## src/rtl/regfile_seq_pkg.sv

```systemverilog
// Shared types and constants for the register-file request sequencer.
package regfile_seq_pkg;

  localparam int DATA_W_DEF = 64;
  localparam int ADDR_W_DEF = 5;
  localparam int NUM_RD     = 4;
  localparam int NUM_WR     = 2;

  typedef enum logic [1:0] {
    ST_IDLE  = 2'd0,
    ST_READ  = 2'd1,
    ST_WRITE = 2'd2,
    ST_RESP  = 2'd3
  } state_e;

endpackage

```

## src/rtl/regfile_seq_pick.sv

```systemverilog
// Lowest-set-bit picker: one-hot select and binary index of the lowest
// pending read port. Index is 0 when the mask is empty.
module regfile_seq_pick
  import regfile_seq_pkg::*;
(
  input  logic [NUM_RD-1:0] mask_i,
  output logic [NUM_RD-1:0] onehot_o,
  output logic [1:0]        idx_o
);

  // Isolate the lowest set bit; scan downwards so the lowest bit wins the index.
  always_comb begin
    onehot_o = mask_i & (~mask_i + NUM_RD'(1));
    idx_o    = 2'd0;
    for (int i = NUM_RD - 1; i >= 0; i--) begin
      if (mask_i[i]) idx_o = 2'(i);
    end
  end

endmodule

```

## src/rtl/regfile_seq.sv

```systemverilog
// Request sequencer for the 4-read/2-write register file.
// Reads are issued one per cycle on the shared rf_out, then both writes
// in a single cycle, then the collected data is returned as one response.
// Optional feature: define REGFILE_SEQ_FWD_EN to forward same-request
// write data into the read results.
module regfile_seq
  import regfile_seq_pkg::*;
#(
  parameter int DATA_W = DATA_W_DEF,
  parameter int ADDR_W = ADDR_W_DEF
) (
  input  logic              clk,
  input  logic              rst,
  input  logic              req_valid,
  output logic              req_ready,
  input  logic [3:0]        req_rd_en,
  input  logic [1:0]        req_wr_en,
  input  logic [ADDR_W-1:0] req_rd_addr1,
  input  logic [ADDR_W-1:0] req_rd_addr2,
  input  logic [ADDR_W-1:0] req_rd_addr3,
  input  logic [ADDR_W-1:0] req_rd_addr4,
  input  logic [ADDR_W-1:0] req_wr_addr1,
  input  logic [ADDR_W-1:0] req_wr_addr2,
  input  logic [DATA_W-1:0] req_wdata1,
  input  logic [DATA_W-1:0] req_wdata2,
  output logic [3:0]        rf_read,
  output logic [1:0]        rf_write,
  output logic [ADDR_W-1:0] rf_read_port_1,
  output logic [ADDR_W-1:0] rf_read_port_2,
  output logic [ADDR_W-1:0] rf_read_port_3,
  output logic [ADDR_W-1:0] rf_read_port_4,
  output logic [ADDR_W-1:0] rf_write_port_1,
  output logic [ADDR_W-1:0] rf_write_port_2,
  output logic [DATA_W-1:0] rf_in1,
  output logic [DATA_W-1:0] rf_in2,
  input  logic [DATA_W-1:0] rf_out,
  output logic              rsp_valid,
  input  logic              rsp_ready,
  output logic [3:0]        rsp_mask,
  output logic [DATA_W-1:0] rsp_data1,
  output logic [DATA_W-1:0] rsp_data2,
  output logic [DATA_W-1:0] rsp_data3,
  output logic [DATA_W-1:0] rsp_data4
);

  state_e                           state_q, state_d;
  logic [NUM_RD-1:0]                pend_q, pend_d;
  logic [NUM_RD-1:0]                mask_q;
  logic [NUM_WR-1:0]                wr_en_q;
  logic [NUM_RD-1:0][ADDR_W-1:0]    rd_addr_q;
  logic [NUM_WR-1:0][ADDR_W-1:0]    wr_addr_q;
  logic [NUM_WR-1:0][DATA_W-1:0]    wdata_q;
  logic [NUM_RD-1:0][DATA_W-1:0]    rdata_q;

  logic [NUM_RD-1:0] pick_oh;
  logic [1:0]        pick_idx;
  logic              accept;
  logic [NUM_WR-1:0] wr_issue;
  logic [DATA_W-1:0] cap_data;

  regfile_seq_pick u_pick (
    .mask_i   (pend_q),
    .onehot_o (pick_oh),
    .idx_o    (pick_idx)
  );

  assign req_ready = (state_q == ST_IDLE) && !rst;
  assign accept    = req_valid && req_ready;

  // Same-address double write collapses to write 2 alone, so the later
  // write deterministically wins regardless of the file's port priority.
  assign wr_issue = ((wr_en_q == 2'b11) && (wr_addr_q[0] == wr_addr_q[1])) ?
                    2'b10 : wr_en_q;

`ifdef REGFILE_SEQ_FWD_EN
  // Read capture value: a matching enabled write of this request overrides
  // rf_out, with write 2 taking priority over write 1.
  always_comb begin
    cap_data = rf_out;
    if (wr_en_q[0] && (rd_addr_q[pick_idx] == wr_addr_q[0])) cap_data = wdata_q[0];
    if (wr_en_q[1] && (rd_addr_q[pick_idx] == wr_addr_q[1])) cap_data = wdata_q[1];
  end
`else
  // Read capture value: reads always see the file's pre-write contents.
  always_comb begin
    cap_data = rf_out;
  end
`endif

  // Next-state and handshake/port outputs.
  always_comb begin
    state_d   = state_q;
    pend_d    = pend_q;
    rf_read   = '0;
    rf_write  = '0;
    rsp_valid = 1'b0;
    case (state_q)
      ST_IDLE: begin
        if (accept) begin
          pend_d = req_rd_en;
          if (|req_rd_en)      state_d = ST_READ;
          else if (|req_wr_en) state_d = ST_WRITE;
          else                 state_d = ST_RESP;
        end
      end
      ST_READ: begin
        rf_read = pick_oh;
        pend_d  = pend_q & ~pick_oh;
        if (pend_d == '0) state_d = (|wr_en_q) ? ST_WRITE : ST_RESP;
      end
      ST_WRITE: begin
        rf_write = wr_issue;
        state_d  = ST_RESP;
      end
      ST_RESP: begin
        rsp_valid = 1'b1;
        if (rsp_ready) state_d = ST_IDLE;
      end
      default: state_d = ST_IDLE;
    endcase
  end

  // State, request latch and read-data capture; reset drops any pending work.
  always_ff @(posedge clk) begin
    if (rst) begin
      state_q   <= ST_IDLE;
      pend_q    <= '0;
      mask_q    <= '0;
      wr_en_q   <= '0;
      rd_addr_q <= '0;
      wr_addr_q <= '0;
      wdata_q   <= '0;
      rdata_q   <= '0;
    end else begin
      state_q <= state_d;
      pend_q  <= pend_d;
      if (accept) begin
        mask_q    <= req_rd_en;
        wr_en_q   <= req_wr_en;
        rd_addr_q <= {req_rd_addr4, req_rd_addr3, req_rd_addr2, req_rd_addr1};
        wr_addr_q <= {req_wr_addr2, req_wr_addr1};
        wdata_q   <= {req_wdata2, req_wdata1};
        rdata_q   <= '0;
      end else if (state_q == ST_READ) begin
        rdata_q[pick_idx] <= cap_data;
      end
    end
  end

  assign rf_read_port_1  = rd_addr_q[0];
  assign rf_read_port_2  = rd_addr_q[1];
  assign rf_read_port_3  = rd_addr_q[2];
  assign rf_read_port_4  = rd_addr_q[3];
  assign rf_write_port_1 = wr_addr_q[0];
  assign rf_write_port_2 = wr_addr_q[1];
  assign rf_in1          = wdata_q[0];
  assign rf_in2          = wdata_q[1];
  assign rsp_mask        = mask_q;
  assign rsp_data1       = rdata_q[0];
  assign rsp_data2       = rdata_q[1];
  assign rsp_data3       = rdata_q[2];
  assign rsp_data4       = rdata_q[3];

endmodule

```

## config.mk

```make
export PLATFORM = ihp-sg13g2
export DESIGN_NAME = regfile_seq
export DESIGN_NICKNAME = d
export VERILOG_FILES = /design/src/rtl/regfile_seq_pkg.sv /design/src/rtl/regfile_seq_pick.sv /design/src/rtl/regfile_seq.sv
export SDC_FILE = /design/constraint.sdc
export NUM_CORES = 1
export LEC_CHECK = 0
export ABC_AREA = 1
export BUFFER_PORTS_ARGS = -buffer_cell sg13g2_buf_2
export CELL_PAD_IN_SITES_DETAIL_PLACEMENT = 0
export CELL_PAD_IN_SITES_GLOBAL_PLACEMENT = 2
export CORE_MARGIN = 24
export CORE_UTILIZATION = 35
export DETAILED_ROUTE_END_ITERATION = 12
export GPL_ROUTABILITY_DRIVEN = 0
export GPL_TIMING_DRIVEN = 0
export PLACE_DENSITY_LB_ADDON = 0.08
export REMOVE_ABC_BUFFERS = 1
export SETUP_SLACK_MARGIN = 0.4
export SLEW_MARGIN = 5
export SYNTH_ARGS = -nofsm -noshare
export SYNTH_HDL_FRONTEND = slang
export SYNTH_SLANG_ARGS = --single-unit
```

## constraint.sdc

```tcl
create_clock -name clk -period 2.3 [get_ports clk]
set_clock_uncertainty 0.05 [all_clocks]
set_input_delay 0.345 -clock clk [delete_from_list [all_inputs] [get_ports clk]]
set_output_delay 0.345 -clock clk [all_outputs]
set_load 0.05 [all_outputs]
```

=== Yosys cells after proc, flatten, opt, wreduce, memory -nomap -nowiden ===
Index checks and enable logic that the tools add are counted.

* $add $sub $neg: 1
* $lt $le $gt $ge: 2
* Equal/unequal tests: 8
* Muxes and demuxes: 20
* Bitwise gates (word level): 4
* Reduce and logical (&&, ||, !) cells: 14

{| class="wikitable"
|+ Operators by type and width
! cell !! number
|-
| $bwmux W256 || 1
|-
| $demux W64 S2 || 1
|-
| $mux W64 || 1
|-
| $mux W2 || 10
|-
| $and A4 B4 Y4 || 2
|-
| $mux W4 || 2
|-
| $not A4 Y4 || 2
|-
| $pmux W2 S4 || 1
|-
| $pmux W4 S2 || 1
|-
| $eq A2 B2 Y1 const B || 3
|-
| $ne A2 B2 Y1 const B || 3
|-
| $reduce_or A2 Y1 || 3
|-
| $eq A5 B5 Y1 || 1
|-
| $add A4 B1 Y4 const B || 1
|-
| $logic_and A1 B1 Y1 || 4
|-
| $logic_not A4 Y1 || 1
|-
| $reduce_or A4 Y1 || 1
|-
| $lt A2 B3 Y1 const B || 1
|-
| $mux W1 || 3
|-
| $reduce_and A3 Y1 || 1
|-
| $eq A2 B1 Y1 const B || 1
|-
| $ge A2 B1 Y1 const B || 1
|-
| $logic_not A2 Y1 || 1
|-
| $reduce_and A2 Y1 || 1
|-
| 2 further kinds || 2
|}

* Flip-flop bits (word level): 426
* Bits of input ports: 232
* Output and inout port bits: 426
* Word-level logic and storage cells: 65

=== Logic depth before layout (Yosys ltp) ===
* Depth after elaboration: 9
* Mapped depth: 10
* Mapped depth without buffers: 8

=== Modules after synthesis ===
Synthesis repeated with hierarchy kept, for this count alone.

* Cells, all modules: 1724
* Area total of the unflattened synthesis: 31735.6 um^2

{| class="wikitable"
|+ By module, submodules not included
! module !! instances !! cells an instance !! area an instance (um^2) !! sequential area each (um^2)
|-
| regfile_seq || 1 || 1713 || 31643.1 || 20869.2
|-
| regfile_seq_pick || 1 || 11 || 92.5 || 0.0
|}

=== Worst setup path before layout ===
No wires, ideal clock.

* Path kind: register -> output
* From: reg wr_addr_q (netlist bit rf_write_port_2[3])
* To: out rf_write[0]
* Data arrival time: 915 ps
* Data required time: 1905 ps
* Path slack: 990 ps
* Stages on the path, launching flop included: 6
* Buffers on the path: 0
* Path through: dfrbpq_1 inv_1 nor2_1 a221oi_1 nor2b_1 nor2_1

* Longest elaborated chain between the ends: 4

{| class="wikitable"
|+ Ends and longest elaborated chain
! what !! RTL line !! RTL
|-
| from (decl) || regfile_seq.sv:51 || <nowiki>logic [NUM_WR-1:0][ADDR_W-1:0] wr_addr_q;</nowiki>
|-
| from (signal assigned) || regfile_seq.sv:141 || <nowiki>wr_addr_q <= {req_wr_addr2, req_wr_addr1};</nowiki>
|-
| $eq A5 B5 Y1 || regfile_seq.sv:72 || <nowiki>assign wr_issue = ((wr_en_q == 2'b11) && (wr_addr_q[0] == wr_addr_q[1])) ?</nowiki>
|-
| $logic_and A1 B1 Y1 || regfile_seq.sv:72 ||
|-
| $mux W2 || regfile_seq.sv:72 ||
|-
| $mux W2 || regfile_seq.sv:97 || <nowiki>case (state_q)</nowiki>
|-
| to (decl) || regfile_seq.sv:27 || <nowiki>output logic [1:0] rf_write,</nowiki>
|}

No other way between the ends.

=== Worst setup path after layout ===
* From: reg state_q[1]
* To: reg rdata_q (netlist bit rsp_data3[26])

* Longest elaborated chain between the ends: 4
* Elaborated cells on any way between the ends: 5
* Classes of those cells: eq/ne (1); reduce/logical (4)

{| class="wikitable"
|+ Ends and longest elaborated chain
! what !! RTL line !! RTL
|-
| from (decl) || regfile_seq.sv:46 || <nowiki>state_e state_q, state_d;</nowiki>
|-
| from (signal assigned) || regfile_seq.sv:135 || <nowiki>state_q <= state_d;</nowiki>
|-
| $logic_not A2 Y1 || regfile_seq.sv:67 || <nowiki>assign req_ready = (state_q == ST_IDLE) && !rst;</nowiki>
|-
| $logic_and A1 B1 Y1 || regfile_seq.sv:67 ||
|-
| $logic_and A1 B1 Y1 || regfile_seq.sv:68 || <nowiki>assign accept = req_valid && req_ready;</nowiki>
|-
| $reduce_or A2 Y1 (no source line) || - ||
|-
| to (signal, indexed assignment) || regfile_seq.sv:145 || <nowiki>rdata_q[pick_idx] <= cap_data;</nowiki>
|-
| to (decl) || regfile_seq.sv:53 || <nowiki>logic [NUM_RD-1:0][DATA_W-1:0] rdata_q;</nowiki>
|}

Several ways; a longest one is shown, not always the timed one.
A chain may end at the register's enable or synchronous reset.

==> out/metrics.csv <==
metric,value,unit
fin. max-slew vios,0,
clock tree buffer depth,3,
core area,90700,µm²
worst r2r src,state_q[1]$_SDFFE_PP0P_,
synth top area cells,"dfrbpq_1 (65%), o21ai_1 (12%), nand2_1 (6.9%)",
worst hold path type,in -> reg,
Final min period,1.76,ns
reg-to-reg endpoint,rsp_data3[26]$_SDFFE_PP0P_,
initial antenna violation count,0,
Starting Density,0.356,
mapped cell area,32300,µm²
clk slew on worst S/H paths,0.03,ns
largest family of logic cells by synthesized area,compound AO/OA/AOI/OAI gates,
post-DP HPWL,82900,µm
Cell Count Post-Placement,2976,
RSZ-0062 raised after global routing,false,
Hold Path Depth,3,
register area share after synthesis,0.646,
Setup TNS Final,0,ns
r2r worst-path depth,10,
"flops & latches, synth",426,
worst-margin pin slew,0.234,ns
max-fanout violation count,0,
Main synth FF type,dfrbpq_1,
CTS Buf Count,63,
largest net degree at the start of global routing,9,
antenna-violating nets left,0,
"Critical Path, Cell by Cell","inv_2, nand2_1, buf_4, nor3_2, buf_1, buf_1, buf_1, buf_1, o21ai_1, a21oi_1",
clock sink total,426,
worst vdd ir,22600,µV
complex-gate fraction of the synthesized area,0.159,
die width,352,µm
Root Driver,buf_16,
first-pass GRT wire length,135000,µm
share of cells above drive strength 1,0.260,
part of the cycle the worst path needs,0.767,
Clock Latency Late Sink,0.29,ns
max_cap viols,0,
Synth area leader,dfrbpq_1,
worst-path fanout max,8,
Via Count,15300,
r2r setup slk,0.54,ns
die height,352,µm
final setup violating endpoints,0,
worst hold slack,0.163,ns
CP Capture Type,register,
CP Launch Type,register,
"Slowest-stage cell, CP",buf_1,
die area,124000,µm²
most common cell in the synthesized netlist,dfrbpq_1,
post-synthesis area per instance,17.7,µm²
Post-CTS Hold Fix Bufs,0,
n_diodes,0,
Hold Path End,rf_read_port_1[3]$_SDFFE_PP0P_,
Crit path top cell by count,buf_1,
Crit path required time,2.41,ns
final hold violation count,0,
"top cells by count, synth","dfrbpq_1 (426), o21ai_1 (423), nand2_1 (307)",
Simple-Gate Fraction of Synth Area,0.115,
H-tree depth,3,
tap cells,0,
hold_sp,req_rd_addr1[3],
# rows,79,
vias per cell,5.01,
final std cells w/o fill,3047,
CTS tree,done,
Iter 0 DRT Violations,487,
Power Density,471,nW/µm²
top cell type's share of synthesized area,0.646,
grt ovf,0,
gate count after technology mapping,1828,
Max Fclk,567,MHz
CP peak stage delay,0.26,ns
1st-pass router iterations,4,
fin nets,3278,
Crit Path Category,reg -> reg,
Pwr Total,0.0212,W
XOR/XNOR Fraction of Synth Area,0,
Yosys Warn Count,1,
final WL,99500,µm
via count of the first global-routing pass,16500,
DRC violations left,0,
worst path bufs/invs,6,
Avg WL per Cell,32.7,µm
status,completed,
global-route usage over all layers,0.100,
Top delay family on crit path,buffers and inverters,
P&R area growth vs syn,39.1,%
Netlist cell types,24,
P_leak,3110,nW
port bufs,657,
multiplexer share of the synthesized area,0,
critical path data arrival time,1.87,ns
num ports,658,
Worst slew margin,0.907,
==> per-layer routing <==
layer	routed length, µm	GRT usage	vias to the layer above
Metal1	-	-	8209
Metal2	39900	0.182	6923
Metal3	59000	0.215	118
Metal4	722	0	2
Metal5	4	0	-
==> where the power goes <==
| part | switching (W) | internal [W] | total [W] |
|---|---|---|---|
| clock network | 0.00224 | 0.00417 | 0.00641 |
| registers | 0.000248 | 0.0110 | 0.0113 |
| logic | 0.00250 | 0.000981 | 0.00348 |
==> cells by family (layout without fill, tap and decap cells) <==
family                 Yosys count  after routing
AOI/OAI and AO/OA              565            565
buffers and inverters          364           1158
and+or+nand+nor                472            472
other                            1            426
DFF                            426            426
==> through the flow <==
step	utilization	setup WS [ns]	cell area [µm²]
after detailed placement	0.457	-0.939	41500
after global routing	0.496	0.393	45000
after floorplan	-	-7.96	34100
after CTS	0.494	0.404	44800
after global placement	0.442	-17.11	40100
final	0.496	0.536	45000
==> cell type report <==
class / count / area [µm²]
inverters: 239 / 1310
repair buffers: 853 / 7830
multi-input cells: 1037 / 8880
tie cells: 426 / 3090
fillers: 5383 / 45800
flip-flops and latches: 426 / 20900
clock buffers: 66 / 2990
==> sequential cells by signal, summed over array words and instances (netlist names), 4 cells and up <==
| register | cells |
|---|---|
| rf_read_port_3 | 5 |
| rf_in2 | 64 |
| pend_q | 4 |
| rsp_data3 | 64 |
| rf_write_port_2 | 5 |
| rsp_data2 | 64 |
| rf_read_port_2 | 5 |
| rf_write_port_1 | 5 |
| rsp_mask | 4 |
| rf_in1 | 64 |
| rf_read_port_1 | 5 |
| rsp_data4 | 64 |
| rsp_data1 | 64 |
| rf_read_port_4 | 5 |
==> worst min-delay path, delay by kind of cell <==
kind	cells	cell delay, ns
compound gates	1	0.04
simple gates	1	0.03
buf+inv	1	0.06
==> cells in the final DEF (no fill, tap or decap), types with 2 or more instances in the layout <==
| master | instances |
|---|---|
| a21oi_1 | 135 |
| a22oi_1 | 5 |
| buf_1 | 142 |
| buf_16 | 66 |
| buf_2 | 674 |
| buf_4 | 21 |
| buf_8 | 16 |
| dfrbpq_1 | 424 |
| dfrbpq_2 | 2 |
| inv_1 | 237 |
| nand2_1 | 306 |
| nand3_1 | 4 |
| nor2_1 | 14 |
| nor2_2 | 5 |
| nor2b_1 | 133 |
| nor3_1 | 3 |
| nor3_2 | 2 |
| o21ai_1 | 423 |
| tiehi | 426 |
==> what timing repair did <==
| action | CTS | global route |
|---|---|---|
| gates resized for setup | 79 | 35 |
| endpoints found under the setup margin | 423 | 240 |
| pin swaps | 3 | 2 |
| setup buffers | 4 | 1 |
==> worst max path at each step <==
stage	cells past startpoint	endpoint	startpoint	slack, ns
2_1_floorplan	5	rf_in1[0]$_SDFFE_PP0P_	req_valid	-7.96
3_3_place_gp	5	rf_in2[61]$_SDFFE_PP0P_	rst	-17.11
3_5_place_dp	15	rsp_mask[3]$_SDFFE_PP0P_	rst	-0.94
4_1_cts	15	rf_in2[8]$_SDFFE_PP0P_	state_q[0]$_SDFFE_PP0P_	0.40
5_1_grt	9	rf_read[1]	pend_q[3]$_SDFFE_PP0P_	0.39
6_report	10	rsp_data3[26]$_SDFFE_PP0P_	state_q[1]$_SDFFE_PP0P_	0.54
No activity file was read; power rests on OpenSTA's default activity.
